--- src/rtl/sdram_pkg.sv ---
// -----------------------------------------------------------------------------
// sdram_pkg
// Shared definitions for the SDRAM FIFO arbiter:
//   - arbiter state encoding
//   - SDRAM address width and write/read burst length widths
//   - next_ptr(): circular frame-buffer pointer advance with wrap
// No ports (package).
// -----------------------------------------------------------------------------
package sdram_pkg;

    localparam int ADDR_W     = 21;
    localparam int WR_BURST_W = 9;
    localparam int RD_BURST_W = 10;

    typedef enum logic [2:0] {
        ST_IDLE     = 3'd0,
        ST_WR_REQ   = 3'd1,
        ST_WR_BURST = 3'd2,
        ST_RD_REQ   = 3'd3,
        ST_RD_BURST = 3'd4
    } state_e;

    // Advance a burst pointer by one burst. The sum is formed one bit wider
    // than the address so a pointer near the top of the address space cannot
    // alias to a small value. The pointer wraps early when the *following*
    // burst would no longer fit below max_addr, so a burst never straddles
    // the end of the region.
    function automatic logic [ADDR_W-1:0] next_ptr(
        input logic [ADDR_W-1:0]     ptr,
        input logic [RD_BURST_W-1:0] len,
        input logic [ADDR_W-1:0]     min_addr,
        input logic [ADDR_W-1:0]     max_addr
    );
        logic [ADDR_W:0]     len_ext;
        logic [ADDR_W:0]     nxt;
        logic [ADDR_W-1:0]   result;
        len_ext = {{(ADDR_W + 1 - RD_BURST_W){1'b0}}, len};
        nxt     = {1'b0, ptr} + len_ext;
        if ((nxt + len_ext) > {1'b0, max_addr}) begin
            result = min_addr;
        end else begin
            result = nxt[ADDR_W-1:0];
        end
        return result;
    endfunction

endpackage

--- src/rtl/sdram_fifo_arbiter_if.sv ---
// -----------------------------------------------------------------------------
// sdram_fifo_arbiter_if
// Bundle between the arbiter and the SDRAM controller / FIFOs.
//   master (arbiter side):
//     out sdram_wr_req, sdram_wr_addr, sdram_wr_burst, wr_fifo_rden
//     out sdram_rd_req, sdram_rd_addr, sdram_rd_burst, rd_fifo_wren
//     in  sdram_wr_ack, wr_burst_finish, sdram_rd_ack, rd_burst_finish
//   slave (controller side): the same signals with directions reversed.
// -----------------------------------------------------------------------------
interface sdram_fifo_arbiter_if;
    import sdram_pkg::*;

    // write side
    logic                    sdram_wr_req;
    logic                    sdram_wr_ack;
    logic [ADDR_W-1:0]       sdram_wr_addr;
    logic [WR_BURST_W-1:0]   sdram_wr_burst;
    logic                    wr_burst_finish;
    logic                    wr_fifo_rden;

    // read side
    logic                    sdram_rd_req;
    logic                    sdram_rd_ack;
    logic [ADDR_W-1:0]       sdram_rd_addr;
    logic [RD_BURST_W-1:0]   sdram_rd_burst;
    logic                    rd_burst_finish;
    logic                    rd_fifo_wren;

    modport master (
        output sdram_wr_req, sdram_wr_addr, sdram_wr_burst, wr_fifo_rden,
        output sdram_rd_req, sdram_rd_addr, sdram_rd_burst, rd_fifo_wren,
        input  sdram_wr_ack, wr_burst_finish,
        input  sdram_rd_ack, rd_burst_finish
    );

    modport slave (
        input  sdram_wr_req, sdram_wr_addr, sdram_wr_burst, wr_fifo_rden,
        input  sdram_rd_req, sdram_rd_addr, sdram_rd_burst, rd_fifo_wren,
        output sdram_wr_ack, wr_burst_finish,
        output sdram_rd_ack, rd_burst_finish
    );

endinterface

--- src/rtl/sdram_fifo_arbiter.sv ---
// -----------------------------------------------------------------------------
// sdram_fifo_arbiter
// Watches the camera-side write FIFO and display-side read FIFO levels and
// issues one SDRAM burst request at a time, holding it until the controller
// acknowledges and the burst finishes. Keeps circular write/read frame-buffer
// pointers that advance by one burst per completed burst.
// Ports:
//   clk              in   SDRAM controller clock
//   rst_n            in   synchronous active-low reset
//   sdram_init_done  in   controller initialised; gates all requests
//   wr_fifo_level    in   words in the write FIFO
//   rd_fifo_level    in   words in the read FIFO
//   read_valid       in   display path enables reads
//   wr_min/max_addr  in   write region [min, max)
//   rd_min/max_addr  in   read region  [min, max)
//   wr_len, rd_len   in   burst lengths (nonzero)
//   wr_load, rd_load in   pointer restart pulses
//   bus              master modport towards controller and FIFOs
// -----------------------------------------------------------------------------
module sdram_fifo_arbiter
    import sdram_pkg::*;
#(
    parameter int LVL_W     = 10,
    parameter int RD_THRESH = 512
) (
    input  logic                  clk,
    input  logic                  rst_n,
    input  logic                  sdram_init_done,
    input  logic [LVL_W-1:0]      wr_fifo_level,
    input  logic [LVL_W-1:0]      rd_fifo_level,
    input  logic                  read_valid,
    input  logic [ADDR_W-1:0]     wr_min_addr,
    input  logic [ADDR_W-1:0]     wr_max_addr,
    input  logic [ADDR_W-1:0]     rd_min_addr,
    input  logic [ADDR_W-1:0]     rd_max_addr,
    input  logic [WR_BURST_W-1:0] wr_len,
    input  logic [RD_BURST_W-1:0] rd_len,
    input  logic                  wr_load,
    input  logic                  rd_load,
    sdram_fifo_arbiter_if.master  bus
);

    localparam logic [2:0] S_IDLE     = ST_IDLE;
    localparam logic [2:0] S_WR_REQ   = ST_WR_REQ;
    localparam logic [2:0] S_WR_BURST = ST_WR_BURST;
    localparam logic [2:0] S_RD_REQ   = ST_RD_REQ;
    localparam logic [2:0] S_RD_BURST = ST_RD_BURST;

    // One extra bit so a threshold equal to the FIFO depth is representable.
    localparam logic [LVL_W:0] RD_THRESH_W = (LVL_W + 1)'(RD_THRESH);

    logic [2:0]            r_state;
    logic                  r_last_wr;
    logic                  r_wr_req;
    logic                  r_rd_req;
    logic [WR_BURST_W-1:0] r_wr_burst;
    logic [RD_BURST_W-1:0] r_rd_burst;
    logic [ADDR_W-1:0]     r_wr_ptr;
    logic [ADDR_W-1:0]     r_rd_ptr;
    logic                  r_wr_load_pend;
    logic                  r_rd_load_pend;

    logic w_wr_pend;
    logic w_rd_pend;
    logic w_wr_busy;
    logic w_rd_busy;
    logic w_wr_done;
    logic w_rd_done;

    assign w_wr_pend = sdram_init_done && (wr_fifo_level >= LVL_W'(wr_len));
    assign w_rd_pend = sdram_init_done && read_valid &&
                       ({1'b0, rd_fifo_level} < RD_THRESH_W);

    assign w_wr_busy = (r_state == S_WR_REQ) || (r_state == S_WR_BURST);
    assign w_rd_busy = (r_state == S_RD_REQ) || (r_state == S_RD_BURST);

    // A finish pulse only counts for the side currently bursting.
    assign w_wr_done = (r_state == S_WR_BURST) && bus.wr_burst_finish;
    assign w_rd_done = (r_state == S_RD_BURST) && bus.rd_burst_finish;

    // -------------------------------------------------------------------------
    // Request state machine
    // -------------------------------------------------------------------------
    always_ff @(posedge clk) begin
        if (!rst_n) begin
            r_state    <= S_IDLE;
            r_last_wr  <= 1'b0;
            r_wr_req   <= 1'b0;
            r_rd_req   <= 1'b0;
            r_wr_burst <= '0;
            r_rd_burst <= '0;
        end else begin
            case (r_state)
                S_IDLE: begin
                    // When both sides are pending, serve the one not served
                    // last; last_wr resets to 0 so a write wins first.
                    if (w_wr_pend && (!w_rd_pend || !r_last_wr)) begin
                        r_state    <= S_WR_REQ;
                        r_wr_req   <= 1'b1;
                        r_wr_burst <= wr_len;
                    end else if (w_rd_pend) begin
                        r_state    <= S_RD_REQ;
                        r_rd_req   <= 1'b1;
                        r_rd_burst <= rd_len;
                    end
                end
                S_WR_REQ: begin
                    if (bus.sdram_wr_ack) begin
                        r_wr_req <= 1'b0;
                        r_state  <= S_WR_BURST;
                    end
                end
                S_WR_BURST: begin
                    if (bus.wr_burst_finish) begin
                        r_last_wr <= 1'b1;
                        r_state   <= S_IDLE;
                    end
                end
                S_RD_REQ: begin
                    if (bus.sdram_rd_ack) begin
                        r_rd_req <= 1'b0;
                        r_state  <= S_RD_BURST;
                    end
                end
                S_RD_BURST: begin
                    if (bus.rd_burst_finish) begin
                        r_last_wr <= 1'b0;
                        r_state   <= S_IDLE;
                    end
                end
                default: begin
                    r_state  <= S_IDLE;
                    r_wr_req <= 1'b0;
                    r_rd_req <= 1'b0;
                end
            endcase
        end
    end

    // -------------------------------------------------------------------------
    // Write pointer. A restart request that arrives while a write is in
    // flight is deferred to the burst end so the address presented to the
    // controller never changes under an active burst. Uninitialised SDRAM
    // overrides everything and pins the pointer to the region start.
    // -------------------------------------------------------------------------
    always_ff @(posedge clk) begin
        if (!rst_n) begin
            r_wr_ptr       <= '0;
            r_wr_load_pend <= 1'b0;
        end else begin
            if (w_wr_done) begin
                r_wr_load_pend <= 1'b0;
                if (r_wr_load_pend || wr_load) begin
                    r_wr_ptr <= wr_min_addr;
                end else begin
                    r_wr_ptr <= next_ptr(r_wr_ptr, RD_BURST_W'(r_wr_burst),
                                         wr_min_addr, wr_max_addr);
                end
            end else if (wr_load) begin
                if (w_wr_busy) begin
                    r_wr_load_pend <= 1'b1;
                end else begin
                    r_wr_ptr <= wr_min_addr;
                end
            end
            if (!sdram_init_done) begin
                r_wr_ptr <= wr_min_addr;
            end
        end
    end

    // -------------------------------------------------------------------------
    // Read pointer, same rules as the write pointer.
    // -------------------------------------------------------------------------
    always_ff @(posedge clk) begin
        if (!rst_n) begin
            r_rd_ptr       <= '0;
            r_rd_load_pend <= 1'b0;
        end else begin
            if (w_rd_done) begin
                r_rd_load_pend <= 1'b0;
                if (r_rd_load_pend || rd_load) begin
                    r_rd_ptr <= rd_min_addr;
                end else begin
                    r_rd_ptr <= next_ptr(r_rd_ptr, r_rd_burst,
                                         rd_min_addr, rd_max_addr);
                end
            end else if (rd_load) begin
                if (w_rd_busy) begin
                    r_rd_load_pend <= 1'b1;
                end else begin
                    r_rd_ptr <= rd_min_addr;
                end
            end
            if (!sdram_init_done) begin
                r_rd_ptr <= rd_min_addr;
            end
        end
    end

    // -------------------------------------------------------------------------
    // Outputs
    // -------------------------------------------------------------------------
    assign bus.sdram_wr_req   = r_wr_req;
    assign bus.sdram_rd_req   = r_rd_req;
    assign bus.sdram_wr_addr  = r_wr_ptr;
    assign bus.sdram_rd_addr  = r_rd_ptr;
    assign bus.sdram_wr_burst = r_wr_burst;
    assign bus.sdram_rd_burst = r_rd_burst;

    // The controller's ack doubles as the FIFO strobe: the write FIFO is
    // show-ahead, so its head word is already valid when ack arrives.
    assign bus.wr_fifo_rden   = bus.sdram_wr_ack;
    assign bus.rd_fifo_wren   = bus.sdram_rd_ack;

endmodule

--- src/flat_wrapper.sv ---
// flat-port wrapper written by rule: the top's interface ports become plain ports
module sdram_fifo_arbiter_flat import sdram_pkg::*;
#(
    parameter int LVL_W     = 10,
    parameter int RD_THRESH = 512
)
  (clk, rst_n, sdram_init_done, wr_fifo_level, rd_fifo_level, read_valid, wr_min_addr, wr_max_addr, rd_min_addr, rd_max_addr, wr_len, rd_len, wr_load, rd_load, bus_sdram_wr_req, bus_sdram_wr_addr, bus_sdram_wr_burst, bus_wr_fifo_rden, bus_sdram_rd_req, bus_sdram_rd_addr, bus_sdram_rd_burst, bus_rd_fifo_wren, bus_sdram_wr_ack, bus_wr_burst_finish, bus_sdram_rd_ack, bus_rd_burst_finish);
  sdram_fifo_arbiter_if bus_i ();
  input  logic clk;
  input  logic rst_n;
  input  logic sdram_init_done;
  input  logic [LVL_W-1:0] wr_fifo_level;
  input  logic [LVL_W-1:0] rd_fifo_level;
  input  logic read_valid;
  input  logic [ADDR_W-1:0] wr_min_addr;
  input  logic [ADDR_W-1:0] wr_max_addr;
  input  logic [ADDR_W-1:0] rd_min_addr;
  input  logic [ADDR_W-1:0] rd_max_addr;
  input  logic [WR_BURST_W-1:0] wr_len;
  input  logic [RD_BURST_W-1:0] rd_len;
  input  logic wr_load;
  input  logic rd_load;
  output wire logic [$bits(bus_i.sdram_wr_req)-1:0] bus_sdram_wr_req;
  output wire logic [$bits(bus_i.sdram_wr_addr)-1:0] bus_sdram_wr_addr;
  output wire logic [$bits(bus_i.sdram_wr_burst)-1:0] bus_sdram_wr_burst;
  output wire logic [$bits(bus_i.wr_fifo_rden)-1:0] bus_wr_fifo_rden;
  output wire logic [$bits(bus_i.sdram_rd_req)-1:0] bus_sdram_rd_req;
  output wire logic [$bits(bus_i.sdram_rd_addr)-1:0] bus_sdram_rd_addr;
  output wire logic [$bits(bus_i.sdram_rd_burst)-1:0] bus_sdram_rd_burst;
  output wire logic [$bits(bus_i.rd_fifo_wren)-1:0] bus_rd_fifo_wren;
  input wire logic [$bits(bus_i.sdram_wr_ack)-1:0] bus_sdram_wr_ack;
  input wire logic [$bits(bus_i.wr_burst_finish)-1:0] bus_wr_burst_finish;
  input wire logic [$bits(bus_i.sdram_rd_ack)-1:0] bus_sdram_rd_ack;
  input wire logic [$bits(bus_i.rd_burst_finish)-1:0] bus_rd_burst_finish;
  assign bus_sdram_wr_req = bus_i.sdram_wr_req;
  assign bus_sdram_wr_addr = bus_i.sdram_wr_addr;
  assign bus_sdram_wr_burst = bus_i.sdram_wr_burst;
  assign bus_wr_fifo_rden = bus_i.wr_fifo_rden;
  assign bus_sdram_rd_req = bus_i.sdram_rd_req;
  assign bus_sdram_rd_addr = bus_i.sdram_rd_addr;
  assign bus_sdram_rd_burst = bus_i.sdram_rd_burst;
  assign bus_rd_fifo_wren = bus_i.rd_fifo_wren;
  assign bus_i.sdram_wr_ack = bus_sdram_wr_ack;
  assign bus_i.wr_burst_finish = bus_wr_burst_finish;
  assign bus_i.sdram_rd_ack = bus_sdram_rd_ack;
  assign bus_i.rd_burst_finish = bus_rd_burst_finish;
  sdram_fifo_arbiter #(.LVL_W(LVL_W), .RD_THRESH(RD_THRESH)) u_core (.clk(clk), .rst_n(rst_n), .sdram_init_done(sdram_init_done), .wr_fifo_level(wr_fifo_level), .rd_fifo_level(rd_fifo_level), .read_valid(read_valid), .wr_min_addr(wr_min_addr), .wr_max_addr(wr_max_addr), .rd_min_addr(rd_min_addr), .rd_max_addr(rd_max_addr), .wr_len(wr_len), .rd_len(rd_len), .wr_load(wr_load), .rd_load(rd_load), .bus(bus_i));
endmodule
--- config.mk ---
export PLATFORM = ihp-sg13g2
export DESIGN_NAME = sdram_fifo_arbiter_flat
export DESIGN_NICKNAME = d
export VERILOG_FILES = /design/src/rtl/sdram_pkg.sv /design/src/rtl/sdram_fifo_arbiter_if.sv /design/src/rtl/sdram_fifo_arbiter.sv /design/src/flat_wrapper.sv
export SDC_FILE = /design/constraint.sdc
export NUM_CORES = 1
export LEC_CHECK = 0
export ABC_CLOCK_PERIOD_IN_PS = 6820
export BUFFER_PORTS_ARGS = -buffer_cell sg13g2_buf_4
export CAP_MARGIN = 20
export CORE_ASPECT_RATIO = 0.8
export CORE_MARGIN = 22
export CORE_UTILIZATION = 30
export CTS_CLUSTER_DIAMETER = 60
export DETAILED_ROUTE_END_ITERATION = 10
export PLACE_DENSITY = 0.5
export SKIP_CTS_REPAIR_TIMING = 1
export SKIP_LAST_GASP = 1
export SLEW_MARGIN = 20
export SYNTH_ARGS = -nofsm -noshare
export SYNTH_HDL_FRONTEND = slang
export SYNTH_SLANG_ARGS = --single-unit
--- constraint.sdc ---
create_clock -name clk -period 6.82 [get_ports clk]
set_input_delay 1.364 -clock clk [delete_from_list [all_inputs] [get_ports clk]]
set_output_delay 1.364 -clock clk [all_outputs]
set_load 0.03 [all_outputs]
## Word level (Yosys, flattened, before mapping)

Index checks and enable logic that the tools add are counted.

| operators by class | value |
|---|---|
| add/sub/neg operators | 4 |
| magnitude comparators | 4 |
| equal/unequal tests | 16 |
| multiplexer cells | 29 |
| bitwise logic cells | 4 |
| reduce and logical (&&, ||, !) cells | 29 |

Operator list:

| kind | count |
|---|---|
| $mux 21 | 12 |
| $gt 22x21->1 | 2 |
| $add 21x10->22 | 1 |
| $add 21x9->22 | 1 |
| $add 22x10->22 | 1 |
| $add 22x9->22 | 1 |
| $mux 3 | 6 |
| $pmux 3 s5 | 1 |
| $ge 10x9->1 | 1 |
| $lt 10x10->1 const B | 1 |
| $ne 2x2->1 const B | 5 |
| $reduce_and 2->1 | 5 |
| $ne 3x1->1 const B | 3 |
| $reduce_and 3->1 | 3 |
| $mux 1 | 7 |
| $eq 3x2->1 const B | 2 |
| $logic_and 1x1->1 | 6 |
| $ne 3x3->1 const B | 2 |
| $pmux 1 s3 | 2 |
| $reduce_or 3->1 | 2 |
| $logic_or 1x1->1 | 5 |
| $reduce_and 5->1 | 1 |
| $ne 2x1->1 const B | 2 |
| $not 1->1 | 4 |
| 8 further kinds | 10 |

| word-level totals | value |
|---|---|
| flip-flop bits (word level) | 69 |
| input port bits | 133 |
| output and inout bits | 65 |
| word-level logic and storage cells | 96 |

## Longest topological paths before layout

Gate-level depths: netlist (run 1).

| depth | value |
|---|---|
| depth in word-level cells | 7 |
| depth in mapped cells | 28 |
| depth with buffers taken out | 19 |

## Worst setup path before layout (run 1)

Ideal clock, no wire load.

| timing | value |
|---|---|
| path kind | in2reg |
| start | input rd_max_addr[0] |
| end | register u_core.r_rd_ptr[16] (netlist: u_core.bus.sdram_rd_addr[16]) |
| library setup time | 139 ps |
| arrival time | 3560 ps |
| data required time | 6681 ps |
| setup slack | 3121 ps |
| cell stages on the path | 21 |
| buffers on the path | 2 |
| cells stage by stage | nor2b_1 o21ai_1 nand3_1 a21oi_1 nand3b_1 a21oi_1 a221oi_1 or3_1 a221oi_1 nor2_1 a221oi_1 nand4_1 and3_2 a221oi_1 or4_1 a221oi_1 a22oi_1 buf_4 buf_16 mux2_1 a221oi_1 |

| on the way | value |
|---|---|
| word-level cells in the longest chain between the ends | 5 |

Ends and longest elaborated chain:

| element | line | RTL |
|---|---|---|
| start, declared | flat_wrapper.sv:18 | `input logic [ADDR_W-1:0] rd_max_addr;` |
| $gt 22x21->1 | sdram_pkg.sv:39 | `if ((nxt + len_ext) > {1'b0, max_addr}) begin` |
| $mux 21 | sdram_pkg.sv:39 |  |
| $mux 21 | sdram_fifo_arbiter.sv:182 | `if (r_rd_load_pend \|\| rd_load) begin` |
| $mux 21 | sdram_fifo_arbiter.sv:180 | `if (w_rd_done) begin` |
| $mux 21 | sdram_fifo_arbiter.sv:195 | `if (!sdram_init_done) begin` |
| end signal, assigned | sdram_fifo_arbiter.sv:183 | `r_rd_ptr <= rd_min_addr;` |
| end signal, assigned | sdram_fifo_arbiter.sv:185 | `r_rd_ptr <= next_ptr(r_rd_ptr, r_rd_burst,` |
| end signal, assigned | sdram_fifo_arbiter.sv:196 | `r_rd_ptr <= rd_min_addr;` |
| end, declared | sdram_fifo_arbiter.sv:59 | `logic [ADDR_W-1:0] r_rd_ptr;` |

Every way passes these cells.
A chain may end at the register's enable or synchronous reset.

## Worst setup path in the final report (run 1)

| timing | value |
|---|---|
| start | register u_core.r_wr_ptr[1] (netlist: u_core.bus.sdram_wr_addr[1]) |
| end | register u_core.r_wr_ptr[18] (netlist: u_core.bus.sdram_wr_addr[18]) |

| on the way | value |
|---|---|
| word-level cells in the longest chain between the ends | 7 |

Ends and longest elaborated chain:

| element | line | RTL |
|---|---|---|
| start, declared | sdram_fifo_arbiter.sv:58 | `logic [ADDR_W-1:0] r_wr_ptr;` |
| start signal, assigned | sdram_fifo_arbiter.sv:154 | `r_wr_ptr <= wr_min_addr;` |
| start signal, assigned | sdram_fifo_arbiter.sv:156 | `r_wr_ptr <= next_ptr(r_wr_ptr, RD_BURST_W'(r_wr_burst),` |
| start signal, assigned | sdram_fifo_arbiter.sv:163 | `r_wr_ptr <= wr_min_addr;` |
| $add 21x9->22 * | sdram_pkg.sv:38 | `nxt = {1'b0, ptr} + len_ext;` |
| $add 22x9->22 | sdram_pkg.sv:39 |  |
| $gt 22x21->1 | sdram_pkg.sv:39 |  |
| $mux 21 * | sdram_pkg.sv:39 |  |
| $mux 21 * | sdram_fifo_arbiter.sv:153 | `if (r_wr_load_pend \|\| wr_load) begin` |
| $mux 21 * | sdram_fifo_arbiter.sv:151 | `if (w_wr_done) begin` |
| $mux 21 * | sdram_fifo_arbiter.sv:166 | `if (!sdram_init_done) begin` |

Mark *: on every way between the ends. The rest lies on a longest branch, timed or not.

==> qor.csv, run 1 <==
stage;metric;value;unit
status;status;finished with violations;
status;failed_checks;max-fanout violations;
setup_path;end_kind;register;
synth;syn_area_per_cell;12.1;sq um
worst_hold_path;holdPathStages;2;
setup_path;critPathMaxStageDelay;0.46;ns
sta;drv_fanout;1;
floorplan;core_area;54700;sq um
sta;hold_viol;0;
synth;synth_xor_xnor_area_share;7.42;%
route;dr.pass1.iters;4;
floorplan;core.rowCount;55;
synth;synth-simple-area-share;37.2;%
global_route;track_usage;7.71;%
clocking;cts_sinks;69;
sta;finalCritPeriodShare;72.4;%
floorplan;n_tap_cell;0;
clocking;cts-buffers-inserted;17;
place;gp_congestion;0.517;
power;power_density;96.7;nW/um^2
place;numPortBuffers;188;
clocking;cts-root-buf;buf_8;
finish;diodes;0;
setup_path;crit_path_max_fanout;8;
worst_hold_path;min_to;u_core.r_wr_load_pend;
sta;rsz0062_at_grt;false;
setup_path;crit_type;reg -> reg;
power;p_int;0.00129;W
finish;final_common_cell;buf_4;
synth;yosysWarnings;1;
floorplan;chipHeight;255;microns
global_route;grt_overflow;0;
sta;fin_setup_tns;0;ns
global_route;grt_max_degree;17;
synth;synthMuxAreaShare;3.27;%
power;power;0.00192;W
power;ir_worst_vdd;2.63;mV
synth;synth_comb_area_leader;simple AND/OR/NAND/NOR gates;
setup_path;cp_slowest_cell;a221oi_1;
power;seqPwrFrac;35.8;%
synth;ys_ff_latch;69;
synth;ys_seq_area_share;20.3;%
power;power.share.clock;27.4;%
place;dp_hpwl;38500;microns
route;via_per_inst;6.19;
worst_hold_path;hold_path.class;reg -> reg;
route;drtAntennaViolNets;0;
floorplan;start_util;30.4;%
sta;tightest_slew;0.463;ns
synth;synth_cell_type_count;41;
finish;drive_gt1_share;14.5;%
setup_path;crit_path_start_kind;register;
sta;slew_headroom;81.5;%
setup_path;cp.arrival;5.10;ns
clocking;insertion_delay;0.30;ns
power;combPwrFrac;36.7;%
floorplan;ios;198;
route;wl_per_cell;28.5;microns
power;p_leak;2260;nW
global_route;grt_pass1_wl;70800;microns
floorplan;dieArea;78200;sq um
finish;final_cell_mix;189 x buf_4, 105 x a21oi_1, 103 x o21ai_1;
sta;drv_slew;0;
sta;period_needed;4.93;ns
finish;fin_util;36.3;%
floorplan;fp.dieW;307;microns
setup_path;r2r-start;u_core.bus.sdram_wr_addr[1];
setup_path;r2r_end;u_core.bus.sdram_wr_addr[18];
route;drc_errors;0;
worst_hold_path;hold_start;u_core.r_wr_load_pend;
sta;hold_slack;0.289;ns
setup_path;path_common_cell;a221oi_1;
sta;setup_violations;0;
setup_path;reg2reg_slack;1.89;ns
power;p_switching;0.000634;W
synth;netlist_area;16600;sq um
finish;final_area;19900;sq um
global_route;antenna_found_initial;0;
global_route;grt_pass1_vias;10269;
place;dpl_cell_area;19100;sq um
finish;area_growth;19.5;%
run;max-cap-violations;0;
setup_path;crit_start;u_core.bus.sdram_wr_addr[1];
sta;max_freq;203;MHz
finish;fin_nets;1740;
route;route.final.wire_length;46000;microns
route;vias;9998;
synth;synthCells;1371;
synth;synth_compound_area_share;20.2;%
synth;ys.flop_type;dfrbpq_1;
setup_path;cp.required;6.99;ns
route;dr.first_iter.drc_count;501;
setup_path;path_cells;buf_1, a21o_1, a221oi_1, or3_1, a221oi_1, or3_1, nand3_1, nand4_1, a221oi_1, o21ai_1, nor4_2, or4_1, nand3_1, a221oi_1, nand4_1, nor2_1, o21ai_1, nand2_1, buf_1, buf_1, a22oi_1, a21oi_1;
power;swShare;33.0;%
sta;clock_skew;0.00499;ns
clocking;cts.clk_slew.worst_paths;0.03;ns
setup_path;ff2ff_path_depth;22;
clocking;htree_levels;4;
clocking;cts_tree;built;
clocking;clk_path_buf_depth;2;
registers in the layout, indices dropped and copies added (netlist names), 3 cells and up:
register,count
u_core.r_state,3
u_core.bus.sdram_rd_burst,10
u_core.bus.sdram_wr_addr,21
u_core.bus.sdram_wr_burst,9
u_core.bus.sdram_rd_addr,21
cell usage after synthesis, types with 3 or more instances:
master,number,area [sq um]
buf_2,28,254
and2_1,58,526
a21oi_2,8,116
nand3_1,66,599
nor3_2,4,65.3
inv_1,75,408
a221oi_1,39,566
xor2_1,20,290
and3_1,27,343
mux2_1,30,544
nand3b_1,10,127
or3_1,15,191
a21oi_1,105,953
buf_16,3,136
nor4_2,6,131
or4_1,24,348
nor2b_1,22,200
or2_1,27,245
and4_1,11,160
nor3_1,57,517
nand2b_1,47,426
nor2_1,100,726
buf_4,15,218
o21ai_1,103,934
a22oi_1,37,401
buf_8,15,354
nand4_1,42,457
xnor2_1,65,943
buf_1,76,552
nand2_1,101,733
a21o_1,30,381
nor4_1,25,272
dfrbpq_1,69,3380
logic make-up (layout without fill, tap and decap cells):
group,after synthesis,count (layout)
buffers and inverters,212,389
flip-flops,69,69
AO/OA/AOI/OAI,322,322
other,1,69
AND/OR/NAND/NOR,652,652
XOR/XNOR,85,85
multiplexers,30,30
metal layers:
metal | up-vias | wire length (microns) | track usage (%)
Metal5 | - | 0 | 0
Metal2 | 4600 | 23000 | 17.6
Metal4 | 0 | 721 | 0.153
Metal1 | 5282 | - | -
Metal3 | 116 | 22200 | 13.5
worst max-delay path by stage:
stage | to | slack [ns]
6_report | u_core.bus.sdram_wr_addr[18] | 1.89
5_1_grt | u_core.bus.sdram_wr_addr[18] | 1.24
2_1_floorplan | u_core.bus.sdram_rd_addr[16] | 3.12
3_3_place_gp | u_core.bus.sdram_wr_addr[18] | 1.94
3_5_place_dp | u_core.bus.sdram_wr_addr[18] | 1.90
4_1_cts | u_core.bus.sdram_wr_addr[18] | 1.85
through the flow:
step	cells	setup slack (ns)
6_report	1616	1.89
5_1_grt	1616	1.24
3_5_place_dp	1588	1.90
3_3_place_gp	1588	1.94
4_1_cts	1616	1.85
2_1_floorplan	1439	3.12
power groups by stage:
stage	registers [W]	clock network, W	logic (W)
3_3_place_gp	0.000694	0	0.000697
4_1_cts	0.000690	0.000540	0.000709
6_report	0.000689	0.000527	0.000706
5_1_grt	0.000698	0.000558	0.000781
2_1_floorplan	0.000702	0	0.000479
3_5_place_dp	0.000694	0	0.000704
cell type report:
class                           count  area, sq um
Sequential cell                    69         3380
Fill cell                        3698        34800
Tie cell                           69          501
Clock buffer                       17          749
Inverter                           75          408
Clock inverter                     11         59.9
Timing Repair Buffer              286         3450
Multi-Input combinational cell   1089        11300
worst max-delay path: cells and delay by family, from the launching register on:
| family | cells | cell delay, ns |
|---|---|---|
| compound gates | 9 | 2.04 |
| buf+inv | 3 | 0.54 |
| flops | 1 | 0.25 |
| simple gates | 10 | 1.97 |
No activity file was read; power rests on OpenSTA's default activity.
==> run 2: changes to the inputs <==
--- a/config.mk
+++ b/config.mk
@@ -5,7 +5,8 @@
 export SDC_FILE = /design/constraint.sdc
 export NUM_CORES = 1
 export LEC_CHECK = 0
-export ABC_CLOCK_PERIOD_IN_PS = 6820
+export ABC_AREA = 1
+export ABC_CLOCK_PERIOD_IN_PS = 4400
 export BUFFER_PORTS_ARGS = -buffer_cell sg13g2_buf_4
 export CAP_MARGIN = 20
 export CORE_ASPECT_RATIO = 0.8
@@ -13,7 +14,7 @@
 export CORE_UTILIZATION = 30
 export CTS_CLUSTER_DIAMETER = 60
 export DETAILED_ROUTE_END_ITERATION = 10
-export PLACE_DENSITY = 0.5
+export PLACE_DENSITY = 0.54
 export SKIP_CTS_REPAIR_TIMING = 1
 export SKIP_LAST_GASP = 1
 export SLEW_MARGIN = 20
==> constraint.sdc (replaced) <==
create_clock -name clk -period 4.4 [get_ports clk]
set_input_delay 0.88 -clock clk [delete_from_list [all_inputs] [get_ports clk]]
set_output_delay 0.88 -clock clk [all_outputs]
set_load 0.03 [all_outputs]
==> run 2 against run 1 <==
  * The run still ends with max-fanout violations unresolved
  * First-iteration DRC count is 42% lower
  * Maximum frequency is 27% higher
  * Critical path depth is 9 higher
  * Clock power is 52% higher
  * Via count is 26% lower
  * Register-to-register slack worse by 1.4 ns
  * Cell count is 13% lower
  * Die area is 22% lower
  * Combinational power is 31% higher
  * Count of clock-buffer cells in the layout stayed put
  * Sequential power is 54% higher
  * Non-clock buffer count is 53 lower
  * Critical endpoint is now u_core.bus.sdram_rd_addr[10]
  * Largest power group is now sequential cells
  * Highest routed layer unchanged
==> qor.csv, run 2 <==
stage;metric;value;unit
status;status;finished with violations;
status;failed_checks;max-fanout violations;
sta;tightest_slew;0.462;ns
floorplan;core_area;40300;sq um
clocking;cts_sinks;69;
route;wl_per_cell;23.2;microns
synth;synth_area_leaders;dfrbpq_1 27%, nand2_1 15%, nand3_1 8.6%;
sta;period_needed;3.89;ns
setup_path;critPathMaxStageDelay;0.28;ns
clocking;cts.clk_slew.worst_paths;0.03;ns
finish;multi_input_area;7760;sq um
sta;rsz0062_at_grt;false;
synth;synth_cell_type_count;34;
sta;drv_slew;0;
clocking;cts-buffers-inserted;17;
synth;yosysTopAreaCell;dfrbpq_1;
sta;max_freq;257;MHz
sta;setup_violations;0;
synth;synthMuxAreaShare;0;%
finish;fillers;2703;
floorplan;dieArea;61400;sq um
place;numPortBuffers;188;
finish;drive_gt1_share;19.7;%
synth;ys_ff_latch;69;
sta;worst_slack;0.514;ns
synth;synth_comb_area_leader;simple AND/OR/NAND/NOR gates;
finish;fin_nets;1538;
synth;ys_seq_area_share;27.2;%
clocking;insertion_delay;0.30;ns
setup_path;crit_path_max_fanout;8;
floorplan;start_util;30.8;%
synth;synth_most_common_cell;nand2_1;
setup_path;crit_path_start_kind;register;
floorplan;chipHeight;226;microns
route;dr.first_iter.drc_count;291;
sta;hold_viol;0;
synth;synth_xor_xnor_area_share;6.31;%
global_route;grt_overflow;0;
finish;final_cell_mix;257 x nand2_1, 190 x buf_4, 160 x inv_1;
route;drtAntennaViolNets;0;
global_route;antenna_found_initial;0;
synth;netlist_area;12400;sq um
route;vias;7353;
floorplan;n_tap_cell;0;
synth;yosys-top-cells-count;257 x nand2_1, 149 x inv_1, 118 x nand3_1;
synth;ys.flop_type;dfrbpq_1;
finish;diodes;0;
floorplan;core.rowCount;47;
setup_path;path_common_cell;nand2_2;
place;gp_congestion;0.546;
power;ir_worst_vdd;3.07;mV
sta;finalCritPeriodShare;88.3;%
power;p_leak;1580;nW
route;dr.pass1.iters;4;
route;drc_errors;0;
route;drt-metal2-wl;16400;microns
floorplan;fp.dieW;271;microns
route;wl_metal3;16100;microns
sta;drv_fanout;1;
global_route;track_usage;6.95;%
setup_path;cp_slowest_cell;dfrbpq_1;
synth;synthCells;1121;
route;via_per_inst;5.20;
place;place_ws;0.406;ns
clocking;clk_path_buf_depth;2;
sta;clock_skew;0.00469;ns
place;dp_hpwl;28100;microns
finish;seq_area;3380;sq um
run;max-cap-violations;0;
finish;area_growth;31.6;%
worst_hold_path;hold_path.class;reg -> reg;
setup_path;end_kind;register;
global_route;grt_max_degree;17;
synth;synth-simple-area-share;40.7;%
synth;synth_top_area_share;27.2;%
synth;synth_compound_area_share;15.5;%
clocking;cts_tree;built;
synth;yosysWarnings;1;
global_route;grt_pass1_vias;7615;
route;wl_metal4;267;microns
global_route;grt_pass1_wl;49100;microns
sta;fin_setup_tns;0;ns
setup_path;cp.required;4.57;ns
route;route.final.wire_length;32800;microns
clocking;cts-root-buf;buf_8;
setup_path;crit_type;reg -> reg;
setup_path;cp.arrival;4.06;ns
power;power_density;170;nW/um^2
floorplan;ios;198;
clocking;htree_levels;4;
finish;final_common_cell;nand2_1;
sta;slew_headroom;81.6;%
synth;syn_area_per_cell;11.1;sq um
-- run 2: worst max-delay path: cells and delay by family, from the launching register on --
family | cells | cell delay, ns
buffers and inverters | 5 | 0.59
AO/OA/AOI/OAI | 4 | 0.46
AND/OR/NAND/NOR | 21 | 2.21
XOR/XNOR | 1 | 0.19
flip-flops | 1 | 0.28
-- run 2: cells by family after synthesis --
logic type | after synthesis
other | 1
AND/OR/NAND/NOR | 611
buffers and inverters | 186
AO/OA/AOI/OAI | 200
XOR/XNOR | 54
flip-flops | 69
-- run 2: area by class of cell --
cell class | count | area share (%)
timing repair buffer | 233 | 18.8
clock inverter | 11 | 0.366
tie | 69 | 3.06
sequential | 69 | 20.7
multi-input combinational | 865 | 47.5
inverter | 150 | 5.01
clock buffer | 17 | 4.59
-- run 2: through the flow --
step	cells	power [W]	area, sq um	util (%)	hold WS [ns]
after floorplan	1189	0.00168	12900	-	0.269
after global placement	1383	0.00198	15500	38.4	0.286
after detailed placement	1383	0.00200	15500	38.4	0.288
after CTS	1411	0.00281	16300	40.4	0.297
after global routing	1414	0.00295	16300	40.5	0.304
final	1414	0.00278	16300	40.5	0.294
-- run 2: where the power goes --
part	total [W]	switching (W)	internal, W
Sequential	0.00106	0.0000815	0.000975
Combinational	0.000925	0.000545	0.000379
Clock	0.000800	0.000247	0.000551
-- run 2: path summary, 6_finish.rpt --
| kind | from | endpoint | slack (ns) | depth (start not counted) |
|---|---|---|---|---|
| min | u_core.r_rd_load_pend | u_core.r_rd_load_pend | 0.29 | 2 |
| min reg2reg | u_core.r_rd_load_pend | u_core.r_rd_load_pend | 0.29 | 2 |
| max | u_core.bus.sdram_rd_burst[0] | u_core.bus.sdram_rd_addr[10] | 0.51 | 31 |
| max reg2reg | u_core.bus.sdram_rd_burst[0] | u_core.bus.sdram_rd_addr[10] | 0.51 | 31 |
-- run 2: routing by layer --
metal	part of all wire [%]	global-route usage, %
Metal4	0.81	0
Metal3	49	13.0
Metal2	50	15.0
Metal5	0	0
==> run 3: changes to the inputs <==
--- a/config.mk
+++ b/config.mk
@@ -5,7 +5,6 @@
 export SDC_FILE = /design/constraint.sdc
 export NUM_CORES = 1
 export LEC_CHECK = 0
-export ABC_AREA = 1
 export ABC_CLOCK_PERIOD_IN_PS = 4400
 export BUFFER_PORTS_ARGS = -buffer_cell sg13g2_buf_4
 export CAP_MARGIN = 20
@@ -14,7 +13,7 @@
 export CORE_UTILIZATION = 30
 export CTS_CLUSTER_DIAMETER = 60
 export DETAILED_ROUTE_END_ITERATION = 10
-export PLACE_DENSITY = 0.54
+export PLACE_DENSITY = 0.52
 export SKIP_CTS_REPAIR_TIMING = 1
 export SKIP_LAST_GASP = 1
 export SLEW_MARGIN = 20
==> run 3 against run 2 <==
  * The flow still finishes with violations (max-fanout violations)
  * Clock skew rose by 0.0017 ns
  * Setup slack worse by 0.13 ns
  * Utilization is 3.8 points lower
  * Critical path depth decreased by 9
  * Clock power up 2%
  * Largest power group is now combinational cells
==> qor.csv, run 3 (synthesized netlist as in run 1, its figures left out) <==
stage;metric;value;unit
floorplan;fp.dieW;307;microns
sta;drv_slew;0;
global_route;grt_pass1_wl;71100;microns
finish;diodes;0;
sta;hold_viol;0;
clocking;htree_levels;4;
finish;final_common_cell;buf_4;
global_route;track_usage;7.74;%
sta;tightest_slew;0.457;ns
route;via_per_inst;6.17;
route;route.final.wire_length;46400;microns
power;ir_worst_vdd;4.13;mV
clocking;cts_tree;built;
sta;max_freq;249;MHz
sta;hold_slack;0.291;ns
setup_path;crit_start;u_core.bus.sdram_rd_addr[2];
clocking;insertion_delay;0.30;ns
floorplan;chipHeight;255;microns
clocking;cts.clk_slew.worst_paths;0.03;ns
setup_path;r2r-start;u_core.bus.sdram_rd_addr[2];
sta;period_needed;4.02;ns
place;numPortBuffers;188;
sta;setup_violations;0;
finish;area_growth;20.9;%
place;dp_hpwl;38900;microns
global_route;grt_pass1_vias;10434;
setup_path;path_cells;buf_1, mux2_1, o21ai_1, a221oi_1, and2_1, a221oi_1, or4_2, nand4_1, a221oi_1, mux2_1, a221oi_1, a21oi_1, nand4_1, and3_2, a221oi_1, or4_1, a221oi_1, a22oi_1, buf_2, buf_1, mux2_1, or2_1;
clocking;cts_sinks;69;
floorplan;core_area;54700;sq um
power;power;0.00299;W
place;gp_congestion;0.526;
sta;rsz0062_at_grt;true;
floorplan;start_util;30.4;%
finish;fin_nets;1766;
setup_path;worstSetupEndpoint;u_core.bus.sdram_rd_addr[14];
setup_path;path_common_cell;a221oi_1;
global_route;antenna_found_initial;0;
finish;fillers;3659;
setup_path;cp.arrival;4.21;ns
setup_path;crit_buf_inv;3;
status;failed_checks;max-fanout violations;
route;dr.first_iter.drc_count;430;
setup_path;crit_type;reg -> reg;
finish;final_cell_mix;189 x buf_4, 112 x buf_1, 105 x a21oi_1;
sta;slew_headroom;81.8;%
place;dpl_cell_area;19200;sq um
global_route;grt_max_degree;17;
clocking;clk_path_buf_depth;2;
power;power_density;149;nW/um^2
floorplan;ios;198;
run;max-cap-violations;0;
power;p_leak;2250;nW
sta;finalCritPeriodShare;91.3;%
sta;drv_fanout;1;
setup_path;ff2ff_path_depth;22;
setup_path;end_kind;register;
setup_path;r2r_end;u_core.bus.sdram_rd_addr[14];
setup_path;crit_path_start_kind;register;
worst_hold_path;hold_path.class;reg -> reg;
route;drtAntennaViolNets;0;
setup_path;worst-path-stages;22;
finish;drive_gt1_share;14.9;%
floorplan;dieArea;78200;sq um
finish;fin_util;36.8;%
floorplan;core.rowCount;55;
finish;final_area;20100;sq um
setup_path;cp_slowest_cell;a221oi_1;
setup_path;crit_family;compound AO/OA/AOI/OAI gates;
route;drc_errors;0;
setup_path;crit_path_max_fanout;8;
route;vias;10131;
status;status;finished with violations;
route;wl_per_cell;28.3;microns
setup_path;reg2reg_slack;0.38;ns
sta;clock_skew;0.00639;ns
clocking;cts-buffers-inserted;17;
global_route;grt_overflow;0;
clocking;cts-root-buf;buf_8;
floorplan;n_tap_cell;0;
route;dr.pass1.iters;4;
setup_path;cp.required;4.59;ns
setup_path;critPathMaxStageDelay;0.35;ns
[run 3: cell count changes in the layout (fill, tap and decap cells not counted), moves of 35 or more]
cell / before / now
nand2_1: 257 / 101
inv_1: 160 / 86
buf_1: 43 / 112
and2_1: 6 / 58
nand3_1: 118 / 66
nor3_1: 15 / 57
nand2_2: 40 / 2
a221oi_1: 4 / 39
nand4_1: 7 / 42
[run 3: report_power, final]
part	internal [W]	switching [W]	total [W]
Clock	0.000552	0.000265	0.000818
Combinational	0.000475	0.000633	0.00111
Sequential	0.000975	0.0000918	0.00107
Total	0.00200	0.000990	0.00299
[run 3: worst reg2reg max path: stages (launching register included)]
cell and delay [ns]:
dfrbpq_1 0.29, buf_1 0.22, mux2_1 0.20, o21ai_1 0.10
a221oi_1 0.08, and2_1 0.11, a221oi_1 0.26, or4_2 0.21
nand4_1 0.23, a221oi_1 0.35, mux2_1 0.23, a221oi_1 0.23
a21oi_1 0.08, nand4_1 0.07, and3_2 0.17, a221oi_1 0.07
or4_1 0.22, a221oi_1 0.13, a22oi_1 0.10, buf_2 0.15
buf_1 0.14, mux2_1 0.14, or2_1 0.10
[run 3: worst min-delay path by stage]
stage          slack [ns]                  start                     to  cells past startpoint
2_1_floorplan        0.27  u_core.r_wr_load_pend  u_core.r_wr_load_pend                      2
6_report             0.29  u_core.r_wr_load_pend  u_core.r_wr_load_pend                      2
4_1_cts              0.29  u_core.r_wr_load_pend  u_core.r_wr_load_pend                      2
3_5_place_dp         0.28  u_core.r_wr_load_pend  u_core.r_wr_load_pend                      2
5_1_grt              0.31       u_core.r_last_wr       u_core.r_last_wr                      2
3_3_place_gp         0.28  u_core.r_wr_load_pend  u_core.r_wr_load_pend                      2
[run 3: final cells by class]
cell class                 instances  area [sq um]  area share, %
tie                               69           501           2.49
multi-input combinational       1089         11300           56.3
clock inverter                    11          59.9          0.298
inverter                          75           408           2.03
clock buffer                      17           749           3.73
timing repair buffer             312          3690           18.3
sequential                        69          3380           16.8
[run 3: routing by layer]
| layer | GRT usage, % | routed length, microns | vias up |
|---|---|---|---|
| Metal5 | 0 | 0 | - |
| Metal1 | - | - | 5335 |
| Metal2 | 17.5 | 23300 | 4651 |
| Metal3 | 13.7 | 22500 | 145 |
| Metal4 | 0.0985 | 695 | 0 |
[run 3: metrics by stage]
| step | cells | worst slack, ns | setup TNS (ns) |
|---|---|---|---|
| 2_1_floorplan | 1439 | 0.935 | 0 |
| 3_3_place_gp | 1609 | 0.379 | 0 |
| 3_5_place_dp | 1609 | 0.359 | 0 |
| 4_1_cts | 1637 | 0.325 | 0 |
| 5_1_grt | 1642 | -0.0117 | -0.0117 |
| 6_report | 1642 | 0.382 | 0 |
